File: src/rtl/hazard_ctrl_if.sv
// Decode-side hazard bus: instruction fields and pipe status in, pipeline
// register controls and stall statistics out.
interface hazard_ctrl_if #(
    parameter int unsigned CNT_W = 16
);
    logic             idValid;
    logic [2:0]       idRs;
    logic             idRsUsed;
    logic [2:0]       idRt;
    logic             idRtUsed;
    logic [2:0]       idWriteRegister;
    logic             idRegisterWrite;
    logic             idMemoryRead;
    logic             idHalt;
    logic             exRedirect;
    logic             memBusy;
    logic             stall;
    logic             nop;
    logic             flush;
    logic             freeze;
    logic             halted;
    logic [CNT_W-1:0] stallCount;

    modport master (
        output idValid, idRs, idRsUsed, idRt, idRtUsed, idWriteRegister,
               idRegisterWrite, idMemoryRead, idHalt, exRedirect, memBusy,
        input  stall, nop, flush, freeze, halted, stallCount
    );

    modport slave (
        input  idValid, idRs, idRsUsed, idRt, idRtUsed, idWriteRegister,
               idRegisterWrite, idMemoryRead, idHalt, exRedirect, memBusy,
        output stall, nop, flush, freeze, halted, stallCount
    );
endinterface

File: src/rtl/hazard_ctrl.sv
// Pipeline hazard controller: tracks EX/MEM in a shadow scoreboard and drives
// stall/bubble/flush/freeze for the decode-to-execute boundary.
module hazard_ctrl #(
    parameter bit          FWD   = 1'b1,
    parameter int unsigned CNT_W = 16
) (
    input  logic          clk,
    input  logic          rst,
    hazard_ctrl_if.slave  bus
);
    typedef struct packed {
        logic       valid;
        logic [2:0] rd;
        logic       regWrite;
        logic       memRead;
    } sbEntry_t;

    typedef enum logic {
        RUN,
        MEMWAIT
    } state_t;

    state_t           state;
    sbEntry_t         exEnt;
    sbEntry_t         memEnt;
    sbEntry_t         idEnt;
    logic             halted;
    logic [CNT_W-1:0] stallCnt;

    logic matchEx;
    logic matchMem;
    logic hz;
    logic freezeC;
    logic flushC;
    logic stallC;
    logic nopC;

    // Hazard detection and priority-ordered pipe controls.
    always_comb begin
        matchEx  = (bus.idRsUsed && (bus.idRs == exEnt.rd)) ||
                   (bus.idRtUsed && (bus.idRt == exEnt.rd));
        matchMem = (bus.idRsUsed && (bus.idRs == memEnt.rd)) ||
                   (bus.idRtUsed && (bus.idRt == memEnt.rd));
        if (FWD) begin
            // With forwarding only a load still in EX cannot be bypassed.
            hz = bus.idValid & exEnt.valid & exEnt.regWrite & exEnt.memRead & matchEx;
        end else begin
            hz = bus.idValid & ((exEnt.valid & exEnt.regWrite & matchEx) |
                                (memEnt.valid & memEnt.regWrite & matchMem));
        end
        freezeC = bus.memBusy | ((state == MEMWAIT) & bus.memBusy);
        flushC  = bus.exRedirect & ~freezeC;
        stallC  = ~freezeC & ~flushC & (hz | halted);
        nopC    = ~freezeC & (flushC | hz | halted);
        idEnt   = '{valid: 1'b1, rd: bus.idWriteRegister,
                    regWrite: bus.idRegisterWrite, memRead: bus.idMemoryRead};
    end

    // Scoreboard, halt latch, memory-wait FSM and saturating stall counter.
    always_ff @(posedge clk or negedge rst) begin
        if (!rst) begin
            state    <= RUN;
            exEnt    <= '0;
            memEnt   <= '0;
            halted   <= 1'b0;
            stallCnt <= '0;
        end else begin
            case (state)
                RUN:     if (bus.memBusy)  state <= MEMWAIT;
                MEMWAIT: if (!bus.memBusy) state <= RUN;
                default: state <= RUN;
            endcase

            if ((stallC || freezeC) && (stallCnt != '1)) begin
                stallCnt <= stallCnt + CNT_W'(1);
            end

            if (!freezeC) begin
                memEnt <= exEnt;
                if (nopC || !bus.idValid) begin
                    exEnt <= '0;
                end else begin
                    exEnt <= idEnt;
                    if (bus.idHalt) halted <= 1'b1;
                end
            end
        end
    end

    assign bus.stall      = stallC;
    assign bus.nop        = nopC;
    assign bus.flush      = flushC;
    assign bus.freeze     = freezeC;
    assign bus.halted     = halted;
    assign bus.stallCount = stallCnt;

endmodule

File: src/flat_wrapper.sv
// flat-port wrapper written by rule: the top's interface ports become plain ports
module hazard_ctrl_flat 
#(
    parameter bit          FWD   = 1'b1,
    parameter int unsigned CNT_W = 16
)
  (clk, rst, bus_idValid, bus_idRs, bus_idRsUsed, bus_idRt, bus_idRtUsed, bus_idWriteRegister, bus_idRegisterWrite, bus_idMemoryRead, bus_idHalt, bus_exRedirect, bus_memBusy, bus_stall, bus_nop, bus_flush, bus_freeze, bus_halted, bus_stallCount);
  hazard_ctrl_if #(.CNT_W(CNT_W)) bus_i ();
  input  logic clk;
  input  logic rst;
  input wire logic [$bits(bus_i.idValid)-1:0] bus_idValid;
  input wire logic [$bits(bus_i.idRs)-1:0] bus_idRs;
  input wire logic [$bits(bus_i.idRsUsed)-1:0] bus_idRsUsed;
  input wire logic [$bits(bus_i.idRt)-1:0] bus_idRt;
  input wire logic [$bits(bus_i.idRtUsed)-1:0] bus_idRtUsed;
  input wire logic [$bits(bus_i.idWriteRegister)-1:0] bus_idWriteRegister;
  input wire logic [$bits(bus_i.idRegisterWrite)-1:0] bus_idRegisterWrite;
  input wire logic [$bits(bus_i.idMemoryRead)-1:0] bus_idMemoryRead;
  input wire logic [$bits(bus_i.idHalt)-1:0] bus_idHalt;
  input wire logic [$bits(bus_i.exRedirect)-1:0] bus_exRedirect;
  input wire logic [$bits(bus_i.memBusy)-1:0] bus_memBusy;
  output wire logic [$bits(bus_i.stall)-1:0] bus_stall;
  output wire logic [$bits(bus_i.nop)-1:0] bus_nop;
  output wire logic [$bits(bus_i.flush)-1:0] bus_flush;
  output wire logic [$bits(bus_i.freeze)-1:0] bus_freeze;
  output wire logic [$bits(bus_i.halted)-1:0] bus_halted;
  output wire logic [$bits(bus_i.stallCount)-1:0] bus_stallCount;
  assign bus_i.idValid = bus_idValid;
  assign bus_i.idRs = bus_idRs;
  assign bus_i.idRsUsed = bus_idRsUsed;
  assign bus_i.idRt = bus_idRt;
  assign bus_i.idRtUsed = bus_idRtUsed;
  assign bus_i.idWriteRegister = bus_idWriteRegister;
  assign bus_i.idRegisterWrite = bus_idRegisterWrite;
  assign bus_i.idMemoryRead = bus_idMemoryRead;
  assign bus_i.idHalt = bus_idHalt;
  assign bus_i.exRedirect = bus_exRedirect;
  assign bus_i.memBusy = bus_memBusy;
  assign bus_stall = bus_i.stall;
  assign bus_nop = bus_i.nop;
  assign bus_flush = bus_i.flush;
  assign bus_freeze = bus_i.freeze;
  assign bus_halted = bus_i.halted;
  assign bus_stallCount = bus_i.stallCount;
  hazard_ctrl #(.FWD(FWD), .CNT_W(CNT_W)) u_core (.clk(clk), .rst(rst), .bus(bus_i));
endmodule
File: config.mk
export PLATFORM = asap7
export DESIGN_NAME = hazard_ctrl_flat
export DESIGN_NICKNAME = d
export VERILOG_FILES = /design/src/rtl/hazard_ctrl_if.sv /design/src/rtl/hazard_ctrl.sv /design/src/flat_wrapper.sv
export SDC_FILE = /design/constraint.sdc
export NUM_CORES = 1
export LEC_CHECK = 0
export BUFFER_PORTS_ARGS = -buffer_cell BUFx2_ASAP7_75t_R
export CORE_ASPECT_RATIO = 1.75
export CORE_UTILIZATION = 54
export CORNER = BC
export CTS_BUF_LIST = BUFx4_ASAP7_75t_R BUFx8_ASAP7_75t_R
export CTS_CLUSTER_DIAMETER = 8
export DETAILED_ROUTE_END_ITERATION = 6
export HOLD_SLACK_MARGIN = 5.0
export PLACE_DENSITY = 0.91
export SLEW_MARGIN = 30
export SYNTH_ARGS = -nofsm -noshare
export SYNTH_HDL_FRONTEND = slang
export SYNTH_SLANG_ARGS = --single-unit
File: constraint.sdc
# times in ps, capacitances in fF
create_clock -name clk -period 230 [get_ports clk]
set_input_delay 23 -clock clk [delete_from_list [all_inputs] [get_ports clk]]
set_output_delay 23 -clock clk [all_outputs]
set_load 0.5 [all_outputs]
File: asap7_excerpts/config.mk
# Some lines of asap7/config.mk
# A value set with ?= is a default, which the design's own settings replace.
export DONT_USE_CELLS          = *x1p*_ASAP7* *xp*_ASAP7*
export DONT_USE_CELLS          += SDF* ICG*
export MIN_ROUTING_LAYER       ?= M2
export MIN_CLK_ROUTING_LAYER   ?= M4
export MAX_ROUTING_LAYER       ?= M7
File: asap7_excerpts/tech.lef
# Some lines of asap7/lef/asap7_tech_1x_201209.lef
LAYER M2
  TYPE ROUTING ;
  DIRECTION HORIZONTAL ;
  WIDTH 0.018 ;
  PITCH 0.045 0.036 ;
END M2
LAYER M3
  TYPE ROUTING ;
  DIRECTION VERTICAL ;
  PITCH 0.036 ;
  WIDTH 0.018 ;
END M3
LAYER M4
  TYPE ROUTING ;
  DIRECTION HORIZONTAL ;
  PITCH 0.048 ;
  WIDTH 0.024 ;
END M4
LAYER M5
  TYPE ROUTING ;
  DIRECTION VERTICAL ;
  PITCH 0.048 ;
  WIDTH 0.024 ;
END M5
LAYER M6
  TYPE ROUTING ;
  DIRECTION HORIZONTAL ;
  PITCH 0.064 ;
  WIDTH 0.032 ;
END M6
LAYER M7
  TYPE ROUTING ;
  DIRECTION VERTICAL ;
  PITCH 0.064 ;
  WIDTH 0.032 ;
  TYPE ROUTING ;
  DIRECTION VERTICAL ;
END M7
# Some lines of asap7/lef/asap7sc7p5t_28_R_1x_220121a.lef
SITE asap7sc7p5t
  CLASS CORE ;
  SIZE 0.054 BY 0.270 ;
END asap7sc7p5t
File: asap7_excerpts/setRC.tcl
# Some lines of asap7/setRC.tcl
# Resistance in kohm and capacitance in fF, per um of wire. Final timing uses extracted values instead.
set_layer_rc -layer M2 -resistance 4.62311E-02 -capacitance 1.84542E-01
set_layer_rc -layer M3 -resistance 3.63251E-02 -capacitance 1.53955E-01
set_layer_rc -layer M4 -resistance 2.03083E-02 -capacitance 1.89434E-01
set_layer_rc -layer M5 -resistance 1.93005E-02 -capacitance 1.71593E-01
set_layer_rc -layer M6 -resistance 1.18619E-02 -capacitance 1.76146E-01
set_layer_rc -layer M7 -resistance 1.25311E-02 -capacitance 1.47030E-01
set_wire_rc -signal -resistance 3.23151E-02 -capacitance 1.73323E-01
set_wire_rc -clock -resistance 5.13971E-02 -capacitance 1.44549E-01
File: asap7_excerpts/cells.lib
/* Excerpt of the cell library that the flow read, with its values unchanged. It holds, for a
   selection of cell families, the type with the most total area after synthesis (run 1). It also
   covers part of the worst setup path after synthesis (run 1). Some of that path's arcs have their
   delay table, in full. Of an arc's conditions, only those that set its delay on the path are kept.
   The other tables are samples, cut to their first index points. Units and nominal conditions, the
   same in each file, are given once. Other cells, attributes and tables are omitted. */
/* asap7/lib/NLDM/asap7sc7p5t_AO_RVT_FF_nldm_211120.lib.gz */
library (asap7sc7p5t_AO_RVT_FF_nldm_211120) {
  delay_model : table_lookup;
  capacitive_load_unit (1,ff);
  leakage_power_unit : "1pW";
  time_unit : "1ps";
  voltage_unit : "1V";
  nom_temperature : 0;
  nom_voltage : 0.77;
  operating_conditions (PVT_0P77V_0C) {
    process : 1;
    temperature : 0;
    voltage : 0.77;
  }
  lu_table_template (delay_template_7x7_x1) {
    variable_1 : input_net_transition;
    variable_2 : total_output_net_capacitance;
  }
  cell (AO221x1_ASAP7_75t_R) {
    area : 0.1458;
    pin (Y) {
      direction : output;
      function : "(A1 * A2) + (B1 * B2) + (C)";
      timing () {
        related_pin : "A2";
        timing_sense : positive_unate;
        timing_type : combinational;
        when : "(A1 * B1 * !B2 * !C)";
        cell_fall (delay_template_7x7_x1) {
          index_1 ("5, 10, 20, 40, 80, 160, 320");
          index_2 ("0.72, 1.44, 2.88, 5.76, 11.52, 23.04, 46.08");
          values ( \
            "21.0933, 23.6517, 27.9157, 35.3164, 49.0035, 75.7447, 129.001", \
            "22.137, 24.7101, 28.9707, 36.3736, 50.0616, 76.8032, 130.061", \
            "23.9489, 26.5192, 30.7742, 38.1771, 51.867, 78.6031, 131.856", \
            "26.7711, 29.3771, 33.7197, 41.1648, 54.886, 81.6487, 134.89", \
            "30.9819, 33.7368, 38.1696, 45.7578, 59.5989, 86.4039, 139.685", \
            "37.1949, 40.1259, 44.7884, 52.5769, 66.5494, 93.4264, 146.737", \
            "46.2832, 49.5504, 54.7185, 62.9216, 77.1772, 104.123, 157.52" \
          );
        }
      }
    }
    pin (A1) {
      direction : input;
      capacitance : 0.524398;
    }
    pin (A2) {
      direction : input;
      capacitance : 0.490212;
    }
    pin (B1) {
      direction : input;
      capacitance : 0.570435;
    }
    pin (B2) {
      direction : input;
      capacitance : 0.537586;
    }
    pin (C) {
      direction : input;
      capacitance : 0.534412;
    }
  }
}
/* asap7/lib/NLDM/asap7sc7p5t_INVBUF_RVT_FF_nldm_220122.lib.gz */
library (asap7sc7p5t_INVBUF_RVT_FF_nldm_211120) {
  cell (INVx1_ASAP7_75t_R) {
    area : 0.04374;
    leakage_power () {
      value : 32.6162;
    }
    pin (Y) {
      direction : output;
      function : "!A";
    }
    pin (A) {
      direction : input;
      capacitance : 0.683716;
    }
  }
}
/* asap7/lib/NLDM/asap7sc7p5t_SIMPLE_RVT_FF_nldm_211120.lib.gz */
library (asap7sc7p5t_SIMPLE_RVT_FF_nldm_250407) {
  power_lut_template (power_template_7x7) {
    variable_1 : input_transition_time;
    variable_2 : total_output_net_capacitance;
  }
  cell (OR4x1_ASAP7_75t_R) {
    area : 0.10206;
    cell_leakage_power : 68.2901;
    leakage_power () {
      value : 68.2901;
    }
    pin (Y) {
      direction : output;
      function : "(A) + (B) + (C) + (D)";
    }
    pin (A) {
      direction : input;
      capacitance : 0.65693;
    }
    pin (B) {
      direction : input;
      capacitance : 0.613645;
    }
    pin (C) {
      direction : input;
      capacitance : 0.612334;
    }
    pin (D) {
      direction : input;
      capacitance : 0.630443;
    }
  }
  cell (XNOR2x2_ASAP7_75t_R) {
    area : 0.16038;
    cell_leakage_power : 154.365;
    leakage_power () {
      value : 154.365;
    }
    pin (Y) {
      direction : output;
      function : "(A * B) + (!A * !B)";
      internal_power () {
        related_pin : "B";
        rise_power (power_template_7x7) {
          index_1 ("5, 10, 20");
          index_2 ("1.44, 2.88, 5.76");
          values ( \
            "1.28126, 1.30148, 1.31864", \
            "1.26902, 1.28803, 1.30624", \
            "1.2616, 1.28099, 1.29937" \
          );
        }
      }
    }
    pin (A) {
      direction : input;
      capacitance : 1.08224;
    }
    pin (B) {
      direction : input;
      capacitance : 1.01434;
    }
  }
}
/* asap7/lib/NLDM/asap7sc7p5t_SEQ_RVT_FF_nldm_220123.lib */
library (asap7sc7p5t_SEQ_RVT_FF_nldm_220123) {
  lu_table_template (delay_template_7x7) {
    variable_1 : input_net_transition;
    variable_2 : total_output_net_capacitance;
  }
  power_lut_template (passive_power_template_7x1) {
    variable_1 : input_transition_time;
  }
  cell (DFFASRHQNx1_ASAP7_75t_R) {
    area : 0.37908;
    leakage_power () {
      value : 190.671;
    }
    pin (QN) {
      direction : output;
      function : "IQN";
      timing () {
        related_pin : "CLK";
        timing_sense : non_unate;
        timing_type : rising_edge;
        cell_rise (delay_template_7x7) {
          index_1 ("5, 10, 20, 40, 80, 160, 320");
          index_2 ("0.72, 1.44, 2.88, 5.76, 11.52, 23.04, 46.08");
          values ( \
            "36.9439, 40.4758, 46.3054, 55.9834, 72.4464, 103.23, 163.707", \
            "38.459, 42.001, 47.8334, 57.5094, 74.0094, 104.727, 165.441", \
            "41.1668, 44.7092, 50.5411, 60.2201, 76.7139, 107.432, 168.159", \
            "45.1073, 48.6359, 54.4694, 64.1477, 80.6348, 111.372, 172.001", \
            "50.24, 53.786, 59.6159, 69.2883, 85.7843, 116.456, 177.253", \
            "56.9003, 60.432, 66.263, 75.9417, 92.3965, 123.158, 183.723", \
            "64.9872, 68.507, 74.3301, 83.9773, 100.474, 131.281, 191.669" \
          );
        }
      }
    }
    pin (CLK) {
      direction : input;
      capacitance : 0.503152;
      internal_power () {
        when : "(!D * !RESETN * !SETN * !QN)";
        rise_power (passive_power_template_7x1) {
          index_1 ("5, 10, 20");
          values ( \
            "0.3345, 0.32966, 0.324972" \
          );
        }
      }
    }
    pin (D) {
      direction : input;
      capacitance : 0.623429;
    }
    pin (RESETN) {
      direction : input;
      capacitance : 0.802909;
    }
    pin (SETN) {
      direction : input;
      capacitance : 1.16446;
    }
    ff (IQN,IQNN) {
      clear : "!SETN";
      clocked_on : "CLK";
      next_state : "!D";
      preset : "!RESETN";
    }
  }
}
**Word-level counts from Yosys, hierarchy flattened**

Index checks and enable logic that the tools add are counted.

- Add/sub/neg operators: 1
- Equality and inequality tests: 3
- Mux-type cells: 2
- Bitwise operators: 16
- Reduce and logical (&&, ||, !) cells: 8

Operators by type and width:

| operator | number |
|---|---|
| 16-bit by 1-bit adder with 16-bit output, second input constant | 1 |
| 16-bit != test, second input constant | 1 |
| 1-bit bitwise AND | 9 |
| 3-bit == test | 2 |
| 6-bit two-way mux | 1 |
| 1-bit bitwise OR | 4 |
| 1-bit logical AND | 3 |
| 1-bit logical OR | 3 |
| 1-bit NOT | 3 |
| 3-bit AND reduction | 1 |
| 1-bit logical NOT | 1 |
| 1-bit two-way mux | 1 |

- Flip-flop bits (word level): 24
- Bits of input ports: 19
- Output and inout port bits: 21
- Logic and storage cells: 37

**Logic depth before layout (Yosys ltp)**

Gate-level depths: netlist (run 1).

- Depth after elaboration: 10
- Depth in mapped cells: 8
- Mapped depth without buffers: 6

**Least setup slack after synthesis (run 1)**

OpenSTA, ideal clock, no wires.

- Path kind: register to register
- From: reg u_core.exEnt[3] in the netlist's numbering
- To: reg u_core.stallCnt[11], in the netlist u_core.bus.stallCount[11]
- Setup time: 14.7 ps
- Data arrival time: 197.2 ps
- Data required time: 215.3 ps
- Setup slack: 18.1 ps
- Stages on the path, launching flop included: 7
- Path buffers: 0
- Period minus slack after synthesis: 211.9 ps
- Cells stage by stage: DFFASRHQNx1 -> XNOR2x2 -> OR4x1 -> AO221x1 -> AND2x4 -> OR5x1 -> XNOR2x2

- Cells in the longest elaborated chain, start to end: 8
- Elaborated cells between the ends (all ways): 10
- Classes of those cells: eq/ne: 2; bitwise: 3; reduce/logical: 5

Ends and longest elaborated chain:

| what | line | RTL |
|---|---|---|
| start: declaration | hazard_ctrl.sv:24 | `sbEntry_t exEnt;` |
| start signal: assignment | hazard_ctrl.sv:83 | `exEnt <= idEnt;` |
| 3-bit == test, on equally long branches | hazard_ctrl.sv:40, hazard_ctrl.sv:41 |  |
| 1-bit logical AND, on equally long branches | hazard_ctrl.sv:40, hazard_ctrl.sv:41 |  |
| 1-bit logical OR * | hazard_ctrl.sv:40 | `matchEx = (bus.idRsUsed && (bus.idRs == exEnt.rd)) \|\|` |
| 1-bit bitwise AND * | hazard_ctrl.sv:46 | `hz = bus.idValid & exEnt.valid & exEnt.regWrite & exEnt.memRead & matchEx;` |
| 1-bit bitwise OR * | hazard_ctrl.sv:53 | `stallC = ~freezeC & ~flushC & (hz \| halted);` |
| 1-bit bitwise AND * | hazard_ctrl.sv:53 |  |
| 1-bit logical OR * | hazard_ctrl.sv:74 | `if ((stallC \|\| freezeC) && (stallCnt != '1)) begin` |
| 1-bit logical AND * | hazard_ctrl.sv:74 |  |
| end signal: assignment | hazard_ctrl.sv:75 | `stallCnt <= stallCnt + CNT_W'(1);` |
| end: declaration | hazard_ctrl.sv:28 | `logic [CNT_W-1:0] stallCnt;` |

Mark *: on every way between the ends. The rest lies on a longest branch, timed or not.
A chain may end at the register's enable or synchronous reset.

**Worst setup path in the final report (run 1)**

- From: reg u_core.exEnt[3] in the netlist's numbering
- To: out bus_stall

- Cells in the longest elaborated chain, start to end: 6
- Elaborated cells between the ends (all ways): 8
- Classes of those cells: eq/ne: 2; bitwise: 3; reduce/logical: 3

Ends and longest elaborated chain:

| what | line | RTL |
|---|---|---|
| 3-bit == test, on equally long branches | hazard_ctrl.sv:40, hazard_ctrl.sv:41 |  |
| 1-bit logical AND, on equally long branches | hazard_ctrl.sv:40, hazard_ctrl.sv:41 |  |
| 1-bit logical OR * | hazard_ctrl.sv:40 |  |
| 1-bit bitwise AND * | hazard_ctrl.sv:46 |  |
| 1-bit bitwise OR * | hazard_ctrl.sv:53 |  |
| 1-bit bitwise AND * | hazard_ctrl.sv:53 |  |
| end: declaration | flat_wrapper.sv:22 | `output wire logic [$bits(bus_i.stall)-1:0] bus_stall;` |

Marked as above.

**Use of the excerpt's cells after synthesis (run 1)**

Instances and area:

| cell | number | area (sq um) |
|---|---|---|
| DFFASRHQNx1 | 23 | 8.719 |
| XNOR2x2 | 11 | 1.764 |
| INVx1 | 28 | 1.225 |
| OR4x1 | 8 | 0.816 |
| AO221x1 | 1 | 0.146 |
| types not in the excerpt (20) | 54 | 6.109 |
| all cells | 125 | 18.779 |

**Cell delays on the worst setup path before layout (run 1)**

OpenSTA, ideal clock, no wires.

- Path kind: register to register
- Clock arrival at the launching flip-flop: 0.0 ps

Arcs:

| cell | pins | edges | slew at the input (ps) | load capacitance (fF) | cell delay (ps) |
|---|---|---|---|---|---|
| DFFASRHQNx1 | CLK -> QN | rise -> rise | 0.0 | 2.84 | 44.6 |
| XNOR2x2 | A -> Y | rise -> fall | 27.2 | 0.63 | 28.0 |
| OR4x1 | D -> Y | fall -> fall | 6.8 | 1.12 | 27.4 |
| AO221x1 | A2 -> Y | fall -> fall | 12.0 | 1.72 | 25.9 |
| AND2x4 | A -> Y | fall -> fall | 13.7 | 3.16 | 17.4 |
| OR5x1 | E -> Y | fall -> fall | 7.5 | 0.92 | 32.8 |
| XNOR2x2 | B -> Y | fall -> rise | 12.7 | 0.62 | 21.2 |

- Data arrival time: 197.2 ps
- Data required time: 215.3 ps
- Setup slack: 18.1 ps

==> run metrics, run 1 <==
maxcap violations=0; Avg Cell Area, Syn=0.150 um2; largest family of logic cells by synthesized area=simple AND/OR/NAND/NOR gates; CP Depth=6; clock buffer depth=2; largest net degree at the start of global routing=17; worst skew pair latency=40 ps; post-synthesis xor/xnor area fraction=0.150; Cell Area, Synth=18.8 um2; count of state elements after synthesis=23; hold crit path type=primary input to flip-flop; I/O Buffers=39; height of the die=9.80 um; GRT Total Usage=0.0828; Final Hold Vio Count=0; Crit path max-delay family=simple AND/OR/NAND/NOR gates; worst setup path end=bus_stall; Peak VDD IR=8450 uV; Slew Viols, Final=0; reg2reg start=u_core.exEnt[2]; M3 usage=0.201; R2R setup slack=4 ps; Cell Pwr Density=23500 mW/mm2; period utilisation layout=1.03; adder-cell area share of the yosys netlist=0; crit-path cells=XNOR2x2 -> OR4x1 -> AO21x2 -> NAND2x1 -> AND3x1 -> BUFx3; FMAX=4.21 GHz; CP endpoint kind=output pin; outcome=complete, but fails checks; # nets final=229; reg2reg path depth=6; compound-gate portion of the synthesized area=0.107; post-synthesis simple-gate area fraction=0.189; vias in the first global route=1514; global-route wire length before repair=682 um; 1st-pass router iterations=2; post-route clock skew=2.71 ps; post-synth cell types=25; TritonCTS clock tree=done; Pleak=0.0130 uW; crit path kind=flip-flop to output pin; Critical Path Fanout Max=3; CP Buf/Inv Count=1; area grow syn2layout=38.3%; DIE AREA=63.3 um2; io pins=40; CORE AREA=33.5 um2; DR vias=1457; post-detailed-routing wire length=407 um; RSZ-0062 raised after global routing=true; slew at the pin closest to its max-slew limit=52.8 ps; vias per cell=5.50; Wirelength per Cell=1.54 um; type of origin of the critical path=flip-flop; part of the Yosys area used for sequential elements=0.464; relative slew slack=0.835; global route hottest layer=M3; antenna-violating nets left=0; dpl hpwl=324 um; reg2reg end=u_core.bus.stallCount[11]; Synth warnings=1; TritonCTS Sinks=23; CP max stage delay=51 ps; worst setup path start=u_core.exEnt[3]; H-tree lvl count=1; M4 usage=0.0266; PnR worst setup slack=-7.38 ps; M2 Use GR=0.137; DR DRC count=0; Clock transition at path regs=19 ps; CP max-delay cell=DFFASRHQNx1; CP arrival=214 ps; Final Critical Period=237 ps; row cnt=28; failing checks=setup timing; hold_ws=6.03 ps; CP required=207 ps; Die X=6.46 um; # setup viols final=2; CTS Buf Count=3; ratio of cells with drive above 1 in the final layout=0.435; Synth Instances=125; DRT iter0 DRCs=47; grt ovf=0; post-layout util=0.776; Initial Util=0.561; diode count=0; Clock Tree Root=BUFx4; RePlAce Congestion=0.562
==> cells in the mapped netlist (all sizes together) <==
master / number / area, um2
AO221: 1 / 0.146
AND2: 5 / 0.496
AO21: 6 / 0.525
INV: 28 / 1.22
OAI21: 3 / 0.350
OA21: 2 / 0.204
AO22: 6 / 0.787
OR3: 7 / 0.685
OR4: 8 / 0.816
AND3: 2 / 0.175
DFFASRHQN: 23 / 8.72
NOR3: 1 / 0.160
TIEHI: 1 / 0.0437
XNOR2: 17 / 2.81
NOR2: 4 / 0.350
BUF: 3 / 0.408
OR2: 2 / 0.204
AND5: 1 / 0.117
NAND2: 1 / 0.0875
OR5: 4 / 0.467
==> report_power, final <==
group / switching [uW] / leakage, uW / internal [uW]
Clock: 43.7 / 0.000304 / 41.7
Combinational: 123 / 0.0101 / 162
Sequential: 38.6 / 0.00264 / 201
Total: 205 / 0.0130 / 405
==> layout make-up <==
type	count	area, um2
Timing Repair Buffer	61	4.58
Clock buffer	4	0.408
Tap cell	56	1.63
Tie cell	23	1.01
Fill cell	152	7.51
Inverter	28	1.22
Sequential cell	23	8.72
Multi-Input combinational cell	70	8.40
==> worst register-to-register path, stage by stage, from the launching register on <==
cell and delay [ps]:
DFFASRHQNx1 50, XNOR2x2 28, OR4x1 29, AO221x1 27, AND2x4 22, OR5x1 35
XNOR2x2 22
==> per-stage QoR <==
stage | instance area [um2] | instances | setup WS [ps] | total power, uW | TNS (ps)
after floorplan | 19.7 | 147 | 18.1 | 420 | 0
after global placement | 24.2 | 244 | 10.4 | 512 | 0
after detailed placement | 24.2 | 244 | 6.72 | 522 | 0
after CTS | 26.0 | 265 | -6.15 | 611 | -11.1
after global routing | 26.0 | 265 | -12.3 | 630 | -23.2
final | 26.0 | 265 | -7.38 | 610 | -14.1
==> what timing repair did <==
item,CTS,global route
setup buffers,2,0
hold endpoints to repair,30,0
cloned,0,0
setup endpoints to repair,2,2
hold buffers,15,0
pin swaps,8,2
resized for setup,3,0
==> how the worst min path moves through the flow <==
stage,from,endpoint,slack (ps),cells past startpoint
after CTS,bus_idHalt,u_core.bus.halted,7,3
final,bus_idHalt,u_core.bus.halted,6,3
after floorplan,rst,u_core.bus.halted,6,0
after global routing,bus_idHalt,u_core.bus.halted,6,3
after global placement,rst,u_core.bus.stallCount[6],35,1
after detailed placement,rst,u_core.bus.stallCount[6],35,1
==> kinds of logic after synthesis <==
logic type | Yosys count
XOR/XNOR | 17
flip-flops | 23
other | 1
AND/OR/NAND/NOR | 35
AO/OA/AOI/OAI | 18
buffers and inverters | 31
==> cells in the final DEF (no fill, tap or decap), drive strengths merged, types with 5 or more instances in the layout <==
cell and instances:
BUF 65, INV 28, DFFASRHQN 23, TIEHI 23, XNOR2 17, OR4 8
OR3 7, AO22 6, AO21 6, AND2 5
==> registers in the layout (all words and copies together) (netlist names) <==
register,flops
u_core.bus.stallCount,16
u_core.bus.halted,1
u_core.exEnt,6
==> per-layer routing <==
layer / vias to the layer above / wire, um
M4: 25 / 33
M7: - / 0
M2: 786 / 110
M5: 0 / 20
M3: 100 / 243
M1: 546 / -
M6: 0 / 0
(Power assumes the default switching activity.)
==> inputs of run 2 (changes only) <==
- PLACE_DENSITY: 0.91 -> unset
- PLACE_DENSITY_LB_ADDON: unset -> 0.3
==> run 2 against run 1 <==
The run still ends with setup timing unresolved. Clock skew shrank 0.25 ps. Fmax grew 1.3%. Wire length shrank 7.4%. Die area is the same. Cell count is the same. Core utilization grew 0.26 points.
==> run metrics, run 2 (synthesized netlist as in run 1, its figures left out) <==
CP max stage delay=50 ps (about the same); crit-path cells=XNOR2x2 -> OR4x1 -> AO21x2 -> NAND2x2 -> AND3x1 -> BUFx3; WL M4=38 um (+15%); 1st-pass router iterations=4 (+2); area grow syn2layout=38.7%; outcome=complete, but fails checks; Slew Viols, Final=0 (unchanged); CP Buf/Inv Count=1 (unchanged); RSZ-0062 raised after global routing=true; Final Hold Vio Count=0 (unchanged); TritonCTS clock tree=done; type of origin of the critical path=flip-flop; post-layout util=0.778 (+0.00261); CP max-delay cell=DFFASRHQNx1; grt ovf=0 (unchanged); antenna-violating nets left=0 (unchanged); Peak VDD IR=8720 uV (+3.2%); # nets final=229 (unchanged); post-route clock skew=2.46 ps (-0.253 ps); Die X=6.46 um (unchanged); vias per cell=5.23 (-4.9%); number of flip-flops in the largest register=16 (unchanged); Cell Pwr Density=23500 mW/mm2 (about the same); Clock Tree Root=BUFx4; maxcap violations=0 (unchanged); H-tree lvl count=1 (unchanged); relative slew slack=0.814 (-0.0204); TritonCTS Sinks=23 (unchanged); M2 WL=107 um (-2.7%); failing checks=setup timing; slew at the pin closest to its max-slew limit=59.4 ps (+6.53 ps); hold crit path type=primary input to flip-flop; vias in the first global route=1399 (-7.6%); hold_ws=5.79 ps (-0.243 ps); FMAX=4.27 GHz (+1.3%); # setup viols final=2 (unchanged); Clock transition at path regs=19 ps (about the same); clock buffer depth=2 (unchanged); row cnt=28 (unchanged); ratio of cells with drive above 1 in the final layout=0.440 (+0.00478); dpl hpwl=297 um (-8.3%); DR vias=1386 (-4.9%); Initial Util=0.561 (unchanged); CP arrival=211 ps (-3 ps); CP endpoint kind=output pin; largest net degree at the start of global routing=18 (+1); Final Critical Period=234 ps (-3.05 ps); period utilisation layout=1.02 (-0.0133); commonest non-fill, non-tap cell in the layout=BUFx2; diode count=0 (unchanged); height of the die=9.80 um (unchanged); total power=612 uW (+0.38%); CTS Buf Count=3 (unchanged); GRT Total Usage=0.0745 (-0.00827); DR DRC count=0 (unchanged); most frequent cells in the layout=BUFx2, INVx1, DFFASRHQNx1, TIEHIx1; global-route wire length before repair=610 um (-11%); io pins=40 (unchanged); RePlAce Congestion=0.554 (-1.5%); post-detailed-routing wire length=377 um (-7.4%); CORE AREA=33.5 um2 (unchanged); CP required=207 ps (about the same); Total Neg Setup Slack=-8.00 ps (+6.07 ps); Crit path max-delay family=simple AND/OR/NAND/NOR gates; DR WL M3=210 um (-14%); worst skew pair latency=40 ps (about the same); crit path kind=flip-flop to output pin; Fillers=189 (+24%); Wirelength per Cell=1.42 um (-7.4%); Pleak=0.0131 uW (+0.68%); DRT iter0 DRCs=22 (-53%); I/O Buffers=39 (unchanged); PnR worst setup slack=-4.33 ps (+3.05 ps); DIE AREA=63.3 um2 (unchanged); Critical Path Fanout Max=3 (unchanged)
==> run 2: layout make-up <==
type | count | area [um2] | share of cell area
Multi-Input combinational cell | 70 | 8.46 | 0.325
Tap cell | 56 | 1.63 | 0.0627
Clock buffer | 4 | 0.408 | 0.0157
Sequential cell | 23 | 8.72 | 0.335
Tie cell | 23 | 1.01 | 0.0386
Timing Repair Buffer | 61 | 4.61 | 0.177
Inverter | 28 | 1.22 | 0.0470
==> run 2: stage by stage <==
stage	cells	area [um2]	setup slack, ps
2_1_floorplan	147	19.7	18.1
3_3_place_gp	244	24.2	10.7
3_5_place_dp	244	24.2	7.38
4_1_cts	263	25.9	-4.03
5_1_grt	265	26.1	-10.2
6_report	265	26.1	-4.33
==> run 2: repair_timing <==
action,in CTS,in global routing
pin swaps,10,2
hold endpoints to repair,30,0
setup endpoints to repair,2,2
setup buffers,2,2
resized for setup,4,0
hold buffers,13,0
==> run 2: final timing paths <==
path                       slack, ps                     start                         to  depth (start not counted)
min                                6                bus_idHalt          u_core.bus.halted                          3
max reg2reg                        8           u_core.exEnt[2]  u_core.bus.stallCount[11]                          6
max in group asynchronous        177                       rst  u_core.bus.stallCount[10]                          4
min reg2reg                       45  u_core.bus.stallCount[4]   u_core.bus.stallCount[4]                          2
max                               -4           u_core.exEnt[2]                  bus_stall                          6
min in group asynchronous         11                       rst   u_core.bus.stallCount[7]                          3
==> run 2: power breakdown <==
group | switching, uW | total (uW) | internal [uW]
combinational | 119 | 286 | 167
clock | 45.5 | 87.2 | 41.7
sequential | 37.9 | 239 | 201
==> run 2: routing by layer <==
layer / track usage / share of wire
M2: 0.123 / 0.28
M3: 0.170 / 0.56
M4: 0.0359 / 0.10
M5: 0.0302 / 0.050
M6: 0 / 0
M7: 0 / 0
==> run 2: worst min-delay path, stage by stage <==
cell and delay, ps:
BUFx2 10, BUFx2 12, AO21x1 14
==> inputs of run 3 (changes only) <==
- PLACE_DENSITY: unset -> 0.82
- PLACE_DENSITY_LB_ADDON: 0.3 -> unset
- TNS_END_PERCENT: unset -> 1
==> run 3 against run 2 <==
The run still ends with setup timing unresolved. Global-route usage is 0.35 points higher. Count of clock-buffer cells in the layout stayed put. Critical path depth stayed put. Cell count is 0.75% lower. Setup slack worse by 0.54 ps. Combinational power is 2% lower. Largest power group unchanged.
==> run metrics, run 3 (synthesized netlist as in run 1, its figures left out) <==
outcome=complete, but fails checks; failing checks=setup timing; post-detailed-routing wire length=387 um (+2.7%); CP endpoint kind=output pin; Slew Viols, Final=0 (unchanged); ratio of cells with drive above 1 in the final layout=0.430 (-0.0102); most frequent cells in the layout=BUFx2, INVx1, DFFASRHQNx1, TIEHIx1, XNOR2x2; Die X=6.46 um (unchanged); Reg area=8.72 um2 (unchanged); TritonCTS clock tree=done; type of origin of the critical path=flip-flop; vias per cell=5.52 (+5.5%); vias in the first global route=1486 (+6.2%); slew at the pin closest to its max-slew limit=46.5 ps (-12.9 ps); largest net degree at the start of global routing=15 (-3); CP required=207 ps (about the same); TritonCTS Sinks=23 (unchanged); # setup viols final=2 (unchanged); Clock Tree Root=BUFx4; antenna-violating nets left=0 (unchanged); FMAX=4.26 GHz (-0.23%); DR vias=1451 (+4.7%); Pleak=0.0128 uW (-2.3%); Peak VDD IR=8090 uV (-7.2%); R2R setup slack=6 ps (-2 ps); global-route wire length before repair=641 um (+5.1%); dpl cell area=24.2 um2 (unchanged); Critical Path Fanout Max=3 (unchanged); Initial Util=0.561 (unchanged); Clock transition at path regs=18 ps (about the same); diode count=0 (unchanged); H-tree lvl count=1 (unchanged); Final Hold Vio Count=0 (unchanged); PnR worst setup slack=-4.88 ps (-0.544 ps); # placed instances=244 (unchanged); number of flip-flops in the largest register=16 (unchanged); crit path kind=flip-flop to output pin; DIE AREA=63.3 um2 (unchanged); Cell Pwr Density=23500 mW/mm2 (about the same); # nets final=227 (-0.87%); io pins=40 (unchanged); relative slew slack=0.855 (+0.0402); worst skew pair latency=39 ps (about the same); DR DRC count=0 (unchanged); Final Critical Period=235 ps (+0.544 ps); Wirelength per Cell=1.47 um (+3.4%); area grow syn2layout=37.3%; DRT iter0 DRCs=43 (+95%); GRT Total Usage=0.0780 (+0.00351); row cnt=28 (unchanged); non-filler cells, final=263 (-0.75%); dpl hpwl=303 um (+2.2%); maxcap violations=0 (unchanged); RePlAce Congestion=0.559 (+0.98%); grt ovf=0 (unchanged); post-route clock skew=2.37 ps (-0.0948 ps); commonest non-fill, non-tap cell in the layout=BUFx2; I/O Buffers=39 (unchanged); hold crit path type=primary input to flip-flop; CORE AREA=33.5 um2 (unchanged); clock buffer depth=2 (unchanged); period utilisation layout=1.02 (+0.00236); Fillers=165 (-13%); CP arrival=212 ps (about the same); 1st-pass router iterations=4 (unchanged); CTS Buf Count=3 (unchanged); height of the die=9.80 um (unchanged); Layout Cell Area excl Fill=25.8 um2 (-1.0%); RSZ-0062 raised after global routing=true; multi-input logic area=8.40 um2 (-0.69%)
run 3: changes by cell type in the layout (fill, tap and decap cells not counted):
cell | previous run | this run
NAND2x2 | 1 | 0
BUFx3 | 11 | 7
NAND2x1 | 0 | 1
BUFx2 | 50 | 52
run 3: cell type report:
cell class	instances	share of cell area
clock buffer	4	0.0158
inverter	28	0.0475
multi-input combinational	70	0.326
sequential	23	0.338
tap	56	0.0633
tie	23	0.0390
timing repair buffer	59	0.171
run 3: what timing repair did:
action | in CTS | in global routing
setup buffers | 1 | 0
endpoints found under the setup margin | 2 | 2
gates resized for setup | 2 | 0
pin swaps | 7 | 1
endpoints found under the hold margin | 30 | 0
hold buffers | 14 | 0
run 3: critical path, stage by stage, from the launching register on:
cell         delay, ps
DFFASRHQNx1         50
XNOR2x2             28
OR4x1               28
AO21x2              21
NAND2x1             12
AND3x1              20
BUFx3               13
run 3: path summary, 6_finish.rpt:
| path | startpoint | to | cells after the start |
|---|---|---|---|
| worst min-delay path | bus_idHalt | u_core.bus.halted | 3 |
| min in group asynchronous | rst | u_core.bus.stallCount[3] | 3 |
| worst max-delay path | u_core.exEnt[2] | bus_stall | 6 |
| worst max register to register | u_core.exEnt[4] | u_core.bus.stallCount[11] | 6 |
| worst min register to register | u_core.bus.stallCount[4] | u_core.bus.stallCount[4] | 2 |
| max in group asynchronous | rst | u_core.exEnt[3] | 4 |
run 3: layer usage:
metal | GRT usage | vias to the layer above | wire, um | part of all wire
M4 | 0.0399 | 25 | 43 | 0.11
M7 | 0 | - | 0 | 0
M1 | - | 541 | - | -
M3 | 0.172 | 105 | 209 | 0.54
M6 | 0 | 0 | 0 | 0
M5 | 0.0372 | 0 | 23 | 0.059
M2 | 0.130 | 780 | 111 | 0.29
run 3: report_power, final:
part | switching (uW) | internal, uW | total, uW
clock network | 45.1 | 41.7 | 86.8
logic | 118 | 161 | 280
registers | 38.6 | 201 | 240
run 3: stage by stage:
| stage | setup slack (ps) | setup TNS, ps | power (uW) | hold WS [ps] | util |
|---|---|---|---|---|---|
| final | -4.88 | -9.04 | 606 | 7.12 | 0.770 |
| after floorplan | 18.1 | 0 | 420 | 6.10 | - |
| after global placement | 10.7 | 0 | 513 | 35.1 | 0.724 |
| after detailed placement | 6.13 | 0 | 519 | 35.2 | 0.724 |
| after global routing | -8.31 | -16.3 | 626 | 6.71 | 0.770 |
| after CTS | -2.66 | -4.89 | 609 | 6.71 | 0.770 |
